$ cat config.mk
export PLATFORM = ihp-sg13g2
export DESIGN_NAME = instr_encoder
export DESIGN_NICKNAME = d
export VERILOG_FILES = /design/src/rtl/function_codes.sv /design/src/rtl/instr_field_pack.sv /design/src/rtl/instr_encoder.sv
export SDC_FILE = /design/constraint.sdc
export NUM_CORES = 1
export LEC_CHECK = 0
export BUFFER_PORTS_ARGS = -buffer_cell sg13g2_buf_4
export CORE_ASPECT_RATIO = 0.8
export CORE_MARGIN = 18
export CORE_UTILIZATION = 45
export DETAILED_ROUTE_END_ITERATION = 10
export HOLD_SLACK_MARGIN = 0.08
export PLACE_DENSITY = 0.75
export SLEW_MARGIN = 0
export SYNTH_ARGS = -nofsm -noshare
export SYNTH_HDL_FRONTEND = slang
export SYNTH_SLANG_ARGS = --single-unit
export TNS_END_PERCENT = 30
$ cat constraint.sdc
create_clock -name clk -period 2.73 [get_ports clk]
set_clock_uncertainty 0.05 [all_clocks]
set_input_delay 0.4095 -clock clk [delete_from_list [all_inputs] [get_ports clk]]
set_output_delay 0.4095 -clock clk [all_outputs]
set_load 0.02 [all_outputs]
$ cat src/rtl/function_codes.sv
// -----------------------------------------------------------------------------
// function_codes
//   Shared RV32I encoding vocabulary for the decode and encode paths.
//   - req_kind_t          : request class accepted by the instruction encoder
//   - op_funct7_func3_t   : {funct7, funct3} of the register-register ALU ops
//   - op_imm_func3_t      : funct3 of the register-immediate ALU ops
//   - branch_func3_t      : funct3 of the conditional branches
//   - OPC_* constants     : 7-bit major opcodes
//   - helper functions    : legality checks used by the field packer
// -----------------------------------------------------------------------------
package function_codes;

  // Request class. KIND_RSVD is never legal; it exists so the full 2-bit
  // space has a name.
  typedef enum logic [1:0] {
    KIND_OP     = 2'd0,
    KIND_OP_IMM = 2'd1,
    KIND_BRANCH = 2'd2,
    KIND_RSVD   = 2'd3
  } req_kind_t;

  // Register-register ops, encoded as {funct7, funct3}.
  typedef enum logic [9:0] {
    OP_ADD  = 10'h000,
    OP_SLL  = 10'h001,
    OP_SLT  = 10'h002,
    OP_SLTU = 10'h003,
    OP_XOR  = 10'h004,
    OP_SRL  = 10'h005,
    OP_OR   = 10'h006,
    OP_AND  = 10'h007,
    OP_SUB  = 10'h100,
    OP_SRA  = 10'h105
  } op_funct7_func3_t;

  // Register-immediate ops. SRLI and SRAI share funct3; the request picks
  // between them with a separate select bit.
  typedef enum logic [2:0] {
    IMM_ADDI      = 3'b000,
    IMM_SLLI      = 3'b001,
    IMM_SLTI      = 3'b010,
    IMM_SLTIU     = 3'b011,
    IMM_XORI      = 3'b100,
    IMM_SRLI_SRAI = 3'b101,
    IMM_ORI       = 3'b110,
    IMM_ANDI      = 3'b111
  } op_imm_func3_t;

  // Conditional branches. 3'b010 and 3'b011 are unassigned.
  typedef enum logic [2:0] {
    BR_BEQ  = 3'b000,
    BR_BNE  = 3'b001,
    BR_BLT  = 3'b100,
    BR_BGE  = 3'b101,
    BR_BLTU = 3'b110,
    BR_BGEU = 3'b111
  } branch_func3_t;

  localparam logic [6:0] OPC_OP     = 7'b0110011;
  localparam logic [6:0] OPC_OP_IMM = 7'b0010011;
  localparam logic [6:0] OPC_BRANCH = 7'b1100011;

  // Upper seven bits of a shift-immediate word.
  localparam logic [6:0] FUNCT7_BASE = 7'b0000000;
  localparam logic [6:0] FUNCT7_ALT  = 7'b0100000;

  // Position of the SRAI select bit inside req_funct.
  localparam int unsigned SRA_SEL_BIT = 32'd3;

  // True when the 13-bit signed value fits a 12-bit signed field
  // (-2048..2047): the top two bits must agree.
  function automatic logic fits_simm12(input logic [12:0] imm);
    fits_simm12 = (imm[12] == imm[11]);
  endfunction

  // True when the 13-bit value is a legal shift amount (0..31).
  function automatic logic fits_uimm5(input logic [12:0] imm);
    fits_uimm5 = (imm[12:5] == 8'd0);
  endfunction

  // True for every {funct7, funct3} pair listed in op_funct7_func3_t.
  function automatic logic op_funct_legal(input logic [9:0] funct);
    case (funct)
      OP_ADD, OP_SLL, OP_SLT, OP_SLTU, OP_XOR,
      OP_SRL, OP_OR, OP_AND, OP_SUB, OP_SRA: op_funct_legal = 1'b1;
      default:                               op_funct_legal = 1'b0;
    endcase
  endfunction

  // True for every assigned branch funct3.
  function automatic logic branch_f3_legal(input logic [2:0] f3);
    case (f3)
      BR_BEQ, BR_BNE, BR_BLT,
      BR_BGE, BR_BLTU, BR_BGEU: branch_f3_legal = 1'b1;
      default:                  branch_f3_legal = 1'b0;
    endcase
  endfunction

  // True for the two funct3 codes that take a shift amount instead of
  // a full immediate.
  function automatic logic is_shift_f3(input logic [2:0] f3);
    case (f3)
      IMM_SLLI, IMM_SRLI_SRAI: is_shift_f3 = 1'b1;
      default:                 is_shift_f3 = 1'b0;
    endcase
  endfunction

endpackage : function_codes

$ cat src/rtl/instr_field_pack.sv
// -----------------------------------------------------------------------------
// instr_field_pack
//   Purely combinational: turns one symbolic request into a 32-bit RV32I
//   word and flags requests that have no legal encoding.
//
//   kind_i    in  2   request class (req_kind_t)
//   funct_i   in  10  function code; meaning depends on kind_i
//   rd_i      in  5   destination register
//   rs1_i     in  5   first source register
//   rs2_i     in  5   second source register
//   imm_i     in  13  signed immediate
//   word_o    out 32  packed instruction (don't-care when illegal_o)
//   illegal_o out 1   request cannot be encoded
// -----------------------------------------------------------------------------
module instr_field_pack
  import function_codes::*;
(
  input  req_kind_t   kind_i,
  input  logic [9:0]  funct_i,
  input  logic [4:0]  rd_i,
  input  logic [4:0]  rs1_i,
  input  logic [4:0]  rs2_i,
  input  logic [12:0] imm_i,
  output logic [31:0] word_o,
  output logic        illegal_o
);

  logic [2:0] f3;
  logic       sra_sel;
  logic [6:0] shift_f7;

  assign f3       = funct_i[2:0];
  assign sra_sel  = funct_i[SRA_SEL_BIT];
  // The select bit only means SRAI under the SRLI_SRAI funct3.
  assign shift_f7 = ((f3 == IMM_SRLI_SRAI) && sra_sel) ? FUNCT7_ALT : FUNCT7_BASE;

  // Field packing and legality for each request class.
  always_comb begin
    word_o    = 32'd0;
    illegal_o = 1'b0;
    case (kind_i)
      KIND_OP: begin
        word_o    = {funct_i[9:3], rs2_i, rs1_i, funct_i[2:0], rd_i, OPC_OP};
        illegal_o = !op_funct_legal(funct_i);
      end
      KIND_OP_IMM: begin
        if (is_shift_f3(f3)) begin
          // Shift amount sits where rs2 would be; the SRAI marker rides in
          // the upper seven bits.
          word_o    = {shift_f7, imm_i[4:0], rs1_i, f3, rd_i, OPC_OP_IMM};
          illegal_o = !fits_uimm5(imm_i) || ((f3 == IMM_SLLI) && sra_sel);
        end else begin
          word_o    = {imm_i[11:0], rs1_i, f3, rd_i, OPC_OP_IMM};
          illegal_o = !fits_simm12(imm_i);
        end
      end
      KIND_BRANCH: begin
        // B-type scatters the even offset; bit 0 has no slot so it must be 0.
        word_o    = {imm_i[12], imm_i[10:5], rs2_i, rs1_i, f3,
                     imm_i[4:1], imm_i[11], OPC_BRANCH};
        illegal_o = !branch_f3_legal(f3) || imm_i[0];
      end
      KIND_RSVD: begin
        illegal_o = 1'b1;
      end
      default: begin
        illegal_o = 1'b1;
      end
    endcase
  end

endmodule : instr_field_pack

$ cat src/rtl/instr_encoder.sv
// -----------------------------------------------------------------------------
// instr_encoder
//   Streaming RV32I encoder. Accepts symbolic requests over valid/ready,
//   packs them into instruction words and writes them to consecutive
//   addresses of an instruction-memory write port.
//
//   Parameters
//     ADDR_WIDTH  imem word-address width; pointer wraps at 2**ADDR_WIDTH
//     BASE_ADDR   pointer value after reset
//
//   Ports
//     clk, rst              clock, synchronous active-high reset
//     req_valid/req_ready   request handshake
//     req_kind, req_funct   request class and function code
//     req_rd/rs1/rs2        register indices
//     req_imm               13-bit signed immediate
//     mem_we/addr/wdata     imem write port (mem_we = output stage valid)
//     mem_ready             imem accepts the write this edge
//     err                   sticky illegal-request flag
//     count                 words written since reset, saturating
// -----------------------------------------------------------------------------
module instr_encoder
  import function_codes::*;
#(
  parameter int unsigned ADDR_WIDTH = 32'd8,
  parameter int unsigned BASE_ADDR  = 32'd0
) (
  input  logic                  clk,
  input  logic                  rst,
  input  logic                  req_valid,
  output logic                  req_ready,
  input  req_kind_t             req_kind,
  input  logic [9:0]            req_funct,
  input  logic [4:0]            req_rd,
  input  logic [4:0]            req_rs1,
  input  logic [4:0]            req_rs2,
  input  logic [12:0]           req_imm,
  output logic                  mem_we,
  output logic [ADDR_WIDTH-1:0] mem_addr,
  output logic [31:0]           mem_wdata,
  input  logic                  mem_ready,
  output logic                  err,
  output logic [ADDR_WIDTH:0]   count
);

  localparam logic [ADDR_WIDTH-1:0] PTR_RESET = ADDR_WIDTH'(BASE_ADDR);
  localparam logic [ADDR_WIDTH-1:0] PTR_ONE   = ADDR_WIDTH'(32'd1);
  localparam logic [ADDR_WIDTH:0]   CNT_ONE   = (ADDR_WIDTH + 1)'(32'd1);
  localparam logic [ADDR_WIDTH:0]   CNT_MAX   = '1;

  logic                  out_valid_q, out_valid_d;
  logic [31:0]           word_q,      word_d;
  logic [ADDR_WIDTH-1:0] ptr_q,       ptr_d;
  logic [ADDR_WIDTH:0]   count_q,     count_d;
  logic                  err_q,       err_d;

  logic        accept;
  logic        drain;
  logic [31:0] pack_word;
  logic        pack_illegal;

  instr_field_pack u_pack (
    .kind_i    (req_kind),
    .funct_i   (req_funct),
    .rd_i      (req_rd),
    .rs1_i     (req_rs1),
    .rs2_i     (req_rs2),
    .imm_i     (req_imm),
    .word_o    (pack_word),
    .illegal_o (pack_illegal)
  );

  // Ready depends only on the output stage and the memory, never on
  // req_valid, so a drain and a new accept can share one edge.
  assign req_ready = !out_valid_q || mem_ready;
  assign accept    = req_valid && req_ready;
  assign drain     = out_valid_q && mem_ready;

  // Next state: drain first, then a possible reload on the same edge.
  always_comb begin
    out_valid_d = out_valid_q;
    word_d      = word_q;
    ptr_d       = ptr_q;
    count_d     = count_q;
    err_d       = err_q;

    if (drain) begin
      out_valid_d = 1'b0;
      ptr_d       = ptr_q + PTR_ONE;
      if (count_q != CNT_MAX) begin
        count_d = count_q + CNT_ONE;
      end else begin
        count_d = count_q;
      end
    end else begin
      out_valid_d = out_valid_q;
    end

    // An accept implies the stage is empty or draining now, so an illegal
    // request leaves it empty without needing an explicit clear here.
    if (accept) begin
      if (pack_illegal) begin
        err_d = 1'b1;
      end else begin
        out_valid_d = 1'b1;
        word_d      = pack_word;
      end
    end else begin
      err_d = err_q;
    end
  end

  // State registers with synchronous reset; inputs are ignored while rst.
  always_ff @(posedge clk) begin
    if (rst) begin
      out_valid_q <= 1'b0;
      word_q      <= 32'd0;
      ptr_q       <= PTR_RESET;
      count_q     <= '0;
      err_q       <= 1'b0;
    end else begin
      out_valid_q <= out_valid_d;
      word_q      <= word_d;
      ptr_q       <= ptr_d;
      count_q     <= count_d;
      err_q       <= err_d;
    end
  end

  assign mem_we    = out_valid_q;
  assign mem_addr  = ptr_q;
  assign mem_wdata = word_q;
  assign err       = err_q;
  assign count     = count_q;

endmodule : instr_encoder
Word level (Yosys, flattened, before mapping)
Cells that the tools add are included.
Cells by class
  $add $sub $neg: 2
  multiply operators: 0
  div/mod/pow operators: 0
  magnitude comparators: 0
  equality and inequality tests: 19
  shift-type cells: 0
  mux-type cells: 14
  bitwise logic cells: 1
  reduce and logical (&&, ||, !) cells: 22
Operators with widths (count)
  32-bit case mux with 3 select lines: 1
  10-bit by 3-bit equality test with 1-bit output (second input constant): 4
  32-bit 2-to-1 mux: 1
  10-bit by 2-bit equality test with 1-bit output (second input constant): 2
  10-bit by 9-bit equality test with 1-bit output (second input constant): 2
  3-bit equality test (second input constant): 4
  10-bit by 1-bit equality test with 1-bit output (second input constant): 1
  10-bit logical NOT: 1
  1-bit 2-to-1 mux: 10
  10-bit OR reduction: 1
  9-bit by 1-bit adder with 9-bit output (second input constant): 1
  9-bit inequality test (second input constant): 1
  8-bit by 1-bit adder with 8-bit output (second input constant): 1
  8-bit logical NOT: 1
  6-bit 2-to-1 mux: 1
  2-bit AND reduction: 3
  6-bit OR reduction: 1
  1-bit logical NOT: 5
  2-bit equality test (second input constant): 2
  1-bit logical AND: 4
  1-bit case mux with 4 select lines: 1
  3-bit by 1-bit equality test with 1-bit output (second input constant): 1
  3-bit logical NOT: 1
  1-bit logical OR: 3
  5 further kinds: 5
Storage, ports and cells
  register bits after elaboration: 51
  latch bits: 0
  memory bits (writable): 0
  ROM bits: 0
  input port bits: 44
  output and inout port bits: 52
  word-level logic and storage cells: 63
  memories kept: 0

Longest topological paths before layout
Gate-level depths: netlist of run 1.
  word-level depth: 9
  gate-level depth with buffers: 7
  gate-level depth less buffers: 5

Modules after synthesis
Synthesis of run 1 repeated with hierarchy kept, for this count alone.
Second synthesis, totals
  cell total of the unflattened synthesis: 322
  area, all modules: 4923.7 um^2
By module, submodules not included
  instr_encoder: instances 1, cells each 235, area each 4095.1 um^2, sequential area each 2498.4 um^2
  instr_field_pack: instances 1, cells each 87, area each 828.6 um^2, sequential area each 0.0 um^2

Worst setup path after synthesis of run 1
OpenSTA, ideal clock, no wires.
  kind: input to register
  from: in req_imm[9]
  to: reg word_q[21] (netlist: mem_wdata[21])
  library setup time: 0.118 ns
  arrival time: 1.335 ns
  data required time: 2.562 ns
  path slack: 1.227 ns
  cell stages on the path: 7
  buffers on the path: 2
  cells stage by stage: nor4_2 > nand3_1 > a221oi_1 > nand2_2 > buf_8 > buf_16 > mux2_1
On the way
  cells in the longest elaborated chain, start to end: 7
Ends and longest elaborated chain
  start: declaration: line instr_encoder.sv:37  | input logic [12:0] req_imm,
  8-bit logical NOT: line function_codes.sv:78  | fits_uimm5 = (imm[12:5] == 8'd0);
  1-bit logical NOT: line instr_field_pack.sv:51  | illegal_o = !fits_uimm5(imm_i) || ((f3 == IMM_SLLI) && sra_sel);
  1-bit logical OR: line instr_field_pack.sv:51
  1-bit 2-to-1 mux: line instr_field_pack.sv:47  | if (is_shift_f3(f3)) begin
  1-bit case mux with 4 select lines: line instr_field_pack.sv:41  | case (kind_i)
  1-bit inverter (no line)
  2-bit AND reduction (no line)
  end signal: assignment: line instr_encoder.sv:123  | word_q <= word_d;
  end: declaration: line instr_encoder.sv:52  | logic [31:0] word_q, word_d;
No other way between the ends.
A chain may end at the register's enable or synchronous reset.

Final worst setup path of run 1
  from: in req_imm[8]
  to: reg word_q[7] (netlist: mem_wdata[7])
The elaborated chain is that of the path after synthesis.

==> flow_results.xml, run 1 <==
<?xml version="1.0" encoding="UTF-8"?>
<metrics>
  <group name="pwr">
    <metric name="p_int" unit="mW">1.20</metric>
    <metric name="power.clock.fraction" unit="">0.187</metric>
    <metric name="power.ir.vdd_worst" unit="uV">3140</metric>
    <metric name="fraction_of_power_consumed_by_sequential_logic" unit="">0.680</metric>
    <metric name="power.switching_fraction" unit="">0.173</metric>
    <metric name="share_comb_of_total_power" unit="">0.132</metric>
    <metric name="leakage_component_of_the_power" unit="nW">285</metric>
    <metric name="power_density" unit="nW/um^2">218</metric>
    <metric name="net-switching-power" unit="mW">0.251</metric>
  </group>
  <group name="routing">
    <metric name="dr_total_vias" unit="">2408</metric>
    <metric name="remaining_drc_errors" unit="">0</metric>
    <metric name="metal3RoutedLength" unit="um">4640</metric>
    <metric name="metal4RoutedLength" unit="um">299</metric>
    <metric name="drt_iter0_markers" unit="">108</metric>
    <metric name="number_of_optimization_iterations_in_the_first_detailed_route_pass" unit="">4</metric>
    <metric name="detail_route.vias_per_cell" unit="">5.44</metric>
    <metric name="postRouteWirelength" unit="um">10700</metric>
    <metric name="avgRoutedWirePerCell" unit="um">24.1</metric>
    <metric name="drtAntennaViolNets" unit="">0</metric>
    <metric name="total_routed_wire_length_on_the_metal2_layer" unit="um">5680</metric>
  </group>
  <group name="clock_tree">
    <metric name="number_of_buffers_added_by_the_clock_tree_synthesis_step" unit="">9</metric>
    <metric name="cts-htree-levels" unit="">3</metric>
    <metric name="post_cts_hold_buffer_count" unit="">0</metric>
    <metric name="cts-root-buf" unit="">sg13g2_buf_4</metric>
    <metric name="cts_resized" unit="">0</metric>
    <metric name="clock_tree.buffer_depth" unit="">2</metric>
    <metric name="cts_tree" unit="">done</metric>
    <metric name="clock_sinks" unit="">48</metric>
    <metric name="worst_setup_hold_path_clk_slew" unit="ns">0.05</metric>
    <metric name="clk-insertion-delay-late" unit="ns">0.23</metric>
    <metric name="post-cts-setup-buffer-count" unit="">0</metric>
  </group>
  <group name="global_route">
    <metric name="global_route_wire_length_before_repair" unit="um">16800</metric>
    <metric name="grt_antenna_before_repair" unit="">0</metric>
    <metric name="gr-usage-all-layers" unit="">0.0770</metric>
    <metric name="grt-ovfl-total" unit="">0</metric>
    <metric name="largest_net_degree_at_the_start_of_global_routing" unit="">9</metric>
    <metric name="number_of_global_route_vias_before_repair" unit="">2579</metric>
  </group>
  <group name="floorplanning">
    <metric name="die_width" unit="um">153</metric>
    <metric name="dieArea" unit="um^2">19700</metric>
    <metric name="core-area" unit="um^2">10500</metric>
    <metric name="die_h" unit="um">129</metric>
    <metric name="floorplan.io_pins" unit="">96</metric>
    <metric name="start_util" unit="">0.465</metric>
    <metric name="row_count" unit="">24</metric>
    <metric name="number_of_well_taps" unit="">0</metric>
  </group>
  <group name="sta">
    <metric name="max_freq" unit="GHz">0.585</metric>
    <metric name="hold_viol" unit="">0</metric>
    <metric name="slew_viol_final" unit="">0</metric>
    <metric name="drv_fanout" unit="">0</metric>
    <metric name="layout_min_cycle_time" unit="ns">1.71</metric>
    <metric name="fin_crit_sh" unit="">0.626</metric>
    <metric name="actual_transition_at_the_worst_max_transition_pin" unit="ns">0.415</metric>
    <metric name="unrepaired_setup_endpoints_after_global_routing" unit="">no</metric>
    <metric name="finalSetupViolCount" unit="">0</metric>
    <metric name="setup_total_negative_slack" unit="ns">0</metric>
    <metric name="max_slew_headroom" unit="">0.834</metric>
  </group>
  <group name="layout">
    <metric name="layout_commonest_cell" unit="">sg13g2_buf_4</metric>
    <metric name="antenna_cell_count" unit="">0</metric>
    <metric name="layout-drive-gt1-share" unit="">0.251</metric>
    <metric name="fin_nets" unit="">489</metric>
    <metric name="leading_cell_types_in_the_layout_fill_and_taps_excluded" unit="">sg13g2_buf_4 (102), sg13g2_dfrbpq_1 (48), sg13g2_tiehi (48)</metric>
    <metric name="areaGrowthSynthToFinish" unit="%">35.9</metric>
    <metric name="layout.filler_cells" unit="">550</metric>
    <metric name="stdcell_area" unit="um^2">6650</metric>
  </group>
  <group name="synthesis">
    <metric name="syn_avg_cell_area" unit="um^2">16.7</metric>
    <metric name="synth_top_cell_area_share" unit="">0.480</metric>
    <metric name="synth.yosys.seq_area_share" unit="">0.480</metric>
    <metric name="yosys_warns" unit="">1</metric>
    <metric name="postSynth.topFlopCell" unit="">sg13g2_dfrbpq_1</metric>
    <metric name="syn_inst" unit="">293</metric>
    <metric name="yosys.cell_types.count" unit="">31</metric>
    <metric name="synth.ff_latch_count" unit="">48</metric>
    <metric name="synth_area_leader_cell" unit="">sg13g2_dfrbpq_1</metric>
    <metric name="netlist_area" unit="um^2">4900</metric>
    <metric name="post_synth_main_area_contributors" unit="">sg13g2_dfrbpq_1 (48%), sg13g2_mux2_1 (8.2%), sg13g2_nor2b_1 (6.3%)</metric>
  </group>
  <group name="hold_path">
    <metric name="holdCritStartpoint" unit="">mem_wdata[30]</metric>
    <metric name="holdCritPathClass" unit="">flip-flop to flip-flop</metric>
  </group>
  <group name="critical_path">
    <metric name="endpoint_kind" unit="">flip-flop</metric>
    <metric name="r2r_start" unit="">mem_we</metric>
    <metric name="crit_fanout" unit="">8</metric>
    <metric name="worst_setup_path_start_kind" unit="">input port</metric>
    <metric name="timing.critical_path.arrival" unit="ns">1.78</metric>
    <metric name="critPathRequiredTime" unit="ns">2.80</metric>
    <metric name="setup_crit_path_kind" unit="">input port to flip-flop</metric>
    <metric name="critical_path.startpoint" unit="">req_imm[8]</metric>
  </group>
  <group name="placement">
    <metric name="placed_cell_area" unit="um^2">6520</metric>
    <metric name="numPortBuffers" unit="">93</metric>
    <metric name="weighted_congestion_reported_at_the_end_of_routability_driven_placement" unit="">0.560</metric>
    <metric name="hpwl" unit="um">8810</metric>
  </group>
  <group name="run">
    <metric name="max_cap_viol_count" unit="">0</metric>
  </group>
  <group name="status">
    <metric name="status" unit="">completed</metric>
  </group>
</metrics>
[layer usage]
layer | track usage | share of wire
Metal2 | 0.196 | 0.53
Metal3 | 0.121 | 0.44
Metal4 | 0.00246 | 0.028
Metal5 | 0 | 0.0037
[cells by family (layout without fill, tap and decap cells)]
logic type / after synthesis / in the layout / share of synthesized area
compound gates: 39 / 39 / 0.0803
xor+xnor: 15 / 15 / 0.0445
buf+inv: 28 / 130 / 0.0526
flops: 48 / 48 / 0.480
mux: 27 / 27 / 0.102
other cells: 2 / 50 / 0.00296
simple gates: 134 / 134 / 0.238
[worst max-delay path, cell delays in order]
cell and delay (ns):
sg13g2_buf_4 0.06, sg13g2_nor4_2 0.15, sg13g2_nand3_1 0.14, sg13g2_a221oi_1 0.34
sg13g2_nand2_2 0.26, sg13g2_buf_1 0.24, sg13g2_mux2_2 0.19
[state kept, by name, indices dropped and copies added, names as in the netlist]
name and count:
mem_addr 8, mem_wdata 29, err 1, count 9, mem_we 1
[path summary, 6_finish.rpt]
kind | endpoint | slack, ns | cells past startpoint
max | mem_wdata[7] | 1.02 | 7
max reg2reg | mem_wdata[7] | 1.27 | 6
min reg2reg | mem_wdata[30] | 0.25 | 2
min | mem_wdata[30] | 0.25 | 2
[through the flow]
step                power (mW)   util  hold WS (ns)  worst slack [ns]  cells
CTS                       1.46  0.631         0.257              1.05    443
global placement          1.19  0.619         0.237             0.856    434
floorplan                 1.11      -         0.280              1.23    341
global route              1.51  0.631         0.274             0.947    443
detailed placement        1.19  0.619         0.243             0.794    434
finish                    1.45  0.631         0.253              1.02    443
[cells in the mapped netlist, types with 2 or more instances]
library cell     count
sg13g2_and2_1        9
sg13g2_a21oi_1      14
sg13g2_dfrbpq_1     48
sg13g2_buf_1        14
sg13g2_mux2_1       22
sg13g2_o21ai_1       6
sg13g2_nor3_1        7
sg13g2_nor2_1       37
sg13g2_or2_1         6
sg13g2_nor4_1        4
sg13g2_a22oi_1      17
sg13g2_inv_1        10
sg13g2_nand3_1       8
sg13g2_xor2_1        5
sg13g2_buf_8         2
sg13g2_nand4_1       2
sg13g2_nor2b_1      34
sg13g2_xnor2_1      10
sg13g2_nor4_2        2
sg13g2_nand2b_1      3
sg13g2_mux2_2        5
sg13g2_nand2_1      19
[power groups by stage]
stage                     registers, mW  clock network (mW)  logic (mW)
final                             0.988               0.272       0.192
after global routing              0.989               0.308       0.209
after CTS                         0.988               0.281       0.192
after detailed placement           1.00                   0       0.191
after global placement             1.00                   0       0.187
after floorplan                    1.01                   0      0.0965
[cell type report]
type | instances | area, um^2 | area share
Sequential cell | 48 | 2350 | 0.353
Tie cell | 50 | 363 | 0.0545
Timing Repair Buffer | 111 | 1480 | 0.223
Inverter | 10 | 54.4 | 0.00818
Clock buffer | 9 | 131 | 0.0196
Multi-Input combinational cell | 215 | 2270 | 0.342
No activity file was read; power rests on OpenSTA's default activity.
==> run 2: changes to the inputs <==
--- a/config.mk
+++ b/config.mk
@@ -11,7 +11,7 @@
 export CORE_UTILIZATION = 45
 export DETAILED_ROUTE_END_ITERATION = 10
 export HOLD_SLACK_MARGIN = 0.08
-export PLACE_DENSITY = 0.75
+export PLACE_DENSITY = 0.78
 export SLEW_MARGIN = 0
 export SYNTH_ARGS = -nofsm -noshare
 export SYNTH_HDL_FRONTEND = slang
==> constraint.sdc (replaced) <==
create_clock -name clk -period 1.55 [get_ports clk]
set_clock_uncertainty 0.05 [all_clocks]
set_input_delay 0.2325 -clock clk [delete_from_list [all_inputs] [get_ports clk]]
set_output_delay 0.2325 -clock clk [all_outputs]
set_load 0.02 [all_outputs]
==> run 2 against run 1 <==
  * Clock-buffer cell count did not move
  * Combinational power rose by 80%
  * Register-to-register slack got worse by 1.0 ns
==> flow_results.xml, run 2 (synthesized netlist as in run 1, its figures left out) <==
<?xml version="1.0" encoding="UTF-8"?>
<metrics>
  <group name="pwr">
    <metric name="p_total" unit="mW">2.57</metric>
    <metric name="power.ir.vdd_worst" unit="uV">6220</metric>
    <metric name="power_density" unit="nW/um^2">381</metric>
    <metric name="leakage_component_of_the_power" unit="nW">284</metric>
  </group>
  <group name="global_route">
    <metric name="global_route_wire_length_before_repair" unit="um">16200</metric>
    <metric name="grt_antenna_before_repair" unit="">0</metric>
    <metric name="grt-ovfl-total" unit="">0</metric>
    <metric name="number_of_global_route_vias_before_repair" unit="">2477</metric>
    <metric name="gr-usage-all-layers" unit="">0.0742</metric>
    <metric name="largest_net_degree_at_the_start_of_global_routing" unit="">9</metric>
  </group>
  <group name="critical_path">
    <metric name="cp_cell_sequence" unit="">nand3_1, nor4_1, nor4_1, xnor2_1, nor2_1</metric>
    <metric name="r2r_start" unit="">count[0]</metric>
    <metric name="worstSetupEndpoint" unit="">count[4]</metric>
    <metric name="endpoint_kind" unit="">flip-flop</metric>
    <metric name="crit_path_leading_delay_family" unit="">simple AND/OR/NAND/NOR gates</metric>
    <metric name="timing.rr.end" unit="">count[4]</metric>
    <metric name="worstSetupPathDepth" unit="">5</metric>
    <metric name="critical_path.startpoint" unit="">count[0]</metric>
    <metric name="timing.critical_path.arrival" unit="ns">1.37</metric>
    <metric name="critical_path_buf_inv_count" unit="">0</metric>
    <metric name="worst_r2r_path_depth" unit="">5</metric>
    <metric name="setup_crit_path_kind" unit="">flip-flop to flip-flop</metric>
    <metric name="crit_fanout" unit="">5</metric>
    <metric name="cp_slowest_stage_delay" unit="ns">0.42</metric>
    <metric name="worst_setup_path_start_kind" unit="">flip-flop</metric>
    <metric name="critPathRequiredTime" unit="ns">1.61</metric>
    <metric name="path_common_cell" unit="">sg13g2_nor4_1</metric>
    <metric name="slowest_stage" unit="">sg13g2_nor4_1</metric>
    <metric name="regToRegSetupSlack" unit="ns">0.24</metric>
  </group>
  <group name="routing">
    <metric name="drtAntennaViolNets" unit="">0</metric>
    <metric name="number_of_optimization_iterations_in_the_first_detailed_route_pass" unit="">4</metric>
    <metric name="postRouteWirelength" unit="um">10500</metric>
    <metric name="dr_total_vias" unit="">2373</metric>
    <metric name="avgRoutedWirePerCell" unit="um">23.4</metric>
    <metric name="drt_iter0_markers" unit="">130</metric>
    <metric name="remaining_drc_errors" unit="">0</metric>
    <metric name="detail_route.vias_per_cell" unit="">5.31</metric>
  </group>
  <group name="sta">
    <metric name="finalSetupViolCount" unit="">0</metric>
    <metric name="slew_viol_final" unit="">0</metric>
    <metric name="layout_min_cycle_time" unit="ns">1.31</metric>
    <metric name="setup_total_negative_slack" unit="ns">0</metric>
    <metric name="max_freq" unit="GHz">0.763</metric>
    <metric name="hold_viol" unit="">0</metric>
    <metric name="fin_crit_sh" unit="">0.846</metric>
    <metric name="drv_fanout" unit="">0</metric>
    <metric name="max_slew_headroom" unit="">0.835</metric>
    <metric name="unrepaired_setup_endpoints_after_global_routing" unit="">no</metric>
    <metric name="actual_transition_at_the_worst_max_transition_pin" unit="ns">0.414</metric>
  </group>
  <group name="layout">
    <metric name="fin_nets" unit="">493</metric>
    <metric name="largest_register_ff_count" unit="">29</metric>
    <metric name="layout_commonest_cell" unit="">sg13g2_buf_4</metric>
    <metric name="layout-drive-gt1-share" unit="">0.264</metric>
    <metric name="finalCoreUtilization" unit="">0.639</metric>
    <metric name="multi_input_comb_area" unit="um^2">2270</metric>
    <metric name="areaGrowthSynthToFinish" unit="%">37.4</metric>
    <metric name="layout.filler_cells" unit="">537</metric>
    <metric name="antenna_cell_count" unit="">0</metric>
    <metric name="leading_cell_types_in_the_layout_fill_and_taps_excluded" unit="">sg13g2_buf_4 (103), sg13g2_dfrbpq_1 (48), sg13g2_tiehi (48)</metric>
    <metric name="seqCellArea" unit="um^2">2350</metric>
  </group>
  <group name="clock_tree">
    <metric name="cts_tree" unit="">done</metric>
    <metric name="post-cts-setup-buffer-count" unit="">0</metric>
    <metric name="clk-insertion-delay-late" unit="ns">0.23</metric>
    <metric name="cts-root-buf" unit="">sg13g2_buf_4</metric>
    <metric name="cts-htree-levels" unit="">3</metric>
    <metric name="cts_resized" unit="">0</metric>
    <metric name="number_of_buffers_added_by_the_clock_tree_synthesis_step" unit="">9</metric>
    <metric name="worst_setup_hold_path_clk_slew" unit="ns">0.05</metric>
    <metric name="clock_sinks" unit="">48</metric>
    <metric name="clock_tree.buffer_depth" unit="">2</metric>
    <metric name="post_cts_hold_buffer_count" unit="">0</metric>
  </group>
  <group name="run">
    <metric name="max_cap_viol_count" unit="">0</metric>
  </group>
  <group name="status">
    <metric name="status" unit="">completed</metric>
  </group>
  <group name="floorplanning">
    <metric name="core-area" unit="um^2">10500</metric>
    <metric name="row_count" unit="">24</metric>
    <metric name="dieArea" unit="um^2">19700</metric>
    <metric name="number_of_well_taps" unit="">0</metric>
    <metric name="die_width" unit="um">153</metric>
    <metric name="floorplan.io_pins" unit="">96</metric>
    <metric name="start_util" unit="">0.465</metric>
    <metric name="die_h" unit="um">129</metric>
  </group>
  <group name="hold_path">
    <metric name="holdCritPathClass" unit="">input port to flip-flop</metric>
  </group>
  <group name="placement">
    <metric name="weighted_congestion_reported_at_the_end_of_routability_driven_placement" unit="">0.555</metric>
    <metric name="numPortBuffers" unit="">93</metric>
    <metric name="hpwl" unit="um">8680</metric>
  </group>
</metrics>
==> run 2: changes by cell type in the layout (fill, tap and decap cells not counted) <==
cell / previous run / this run
sg13g2_buf_2: 0 / 4
sg13g2_buf_1: 18 / 15
sg13g2_buf_8: 0 / 2
sg13g2_buf_4: 102 / 103
==> run 2: worst min path at each step <==
stage	start	to	slack (ns)	cells past startpoint
detailed placement	mem_wdata[30]	mem_wdata[30]	0.24	2
finish	req_valid	mem_we	0.13	3
global placement	mem_wdata[30]	mem_wdata[30]	0.24	2
CTS	req_valid	mem_we	0.12	3
global route	req_valid	mem_we	0.12	3
floorplan	mem_wdata[30]	mem_wdata[30]	0.28	2
==> run 2: final cells by class <==
type,count,share of cell area
tie cells,50,0.0539
clock buffers,9,0.0194
repair buffers,115,0.231
inverters,10,0.00809
multi-input cells,215,0.338
flip-flops and latches,48,0.349
==> run 2: where the power goes <==
part	internal (mW)	switching, mW	total, mW
Combinational	0.187	0.158	0.346
Clock	0.214	0.265	0.479
Sequential	1.72	0.0169	1.74
Total	2.12	0.441	2.57
==> run 2: tightest hold or removal path: stages <==
cell	delay, ns
sg13g2_buf_4	0.06
sg13g2_nand3_1	0.03
sg13g2_a21oi_1	0.05
==> run 2: through the flow <==
step / instances / setup slack, ns / hold slack (ns) / cell area [um^2]
2_1_floorplan: 341 / 0.224 / 0.280 / 5250
3_3_place_gp: 438 / 0.0445 / 0.235 / 6600
3_5_place_dp: 438 / 0.0182 / 0.236 / 6600
4_1_cts: 447 / 0.264 / 0.119 / 6730
5_1_grt: 447 / 0.117 / 0.115 / 6730
6_report: 447 / 0.239 / 0.128 / 6730
==> run 2: layer usage <==
metal / wire [um] / global-route usage / share of wire
Metal2: 5730 / 0.195 / 0.55
Metal3: 4660 / 0.114 / 0.44
Metal4: 83 / 0 / 0.0079
Metal5: 0 / 0 / 0
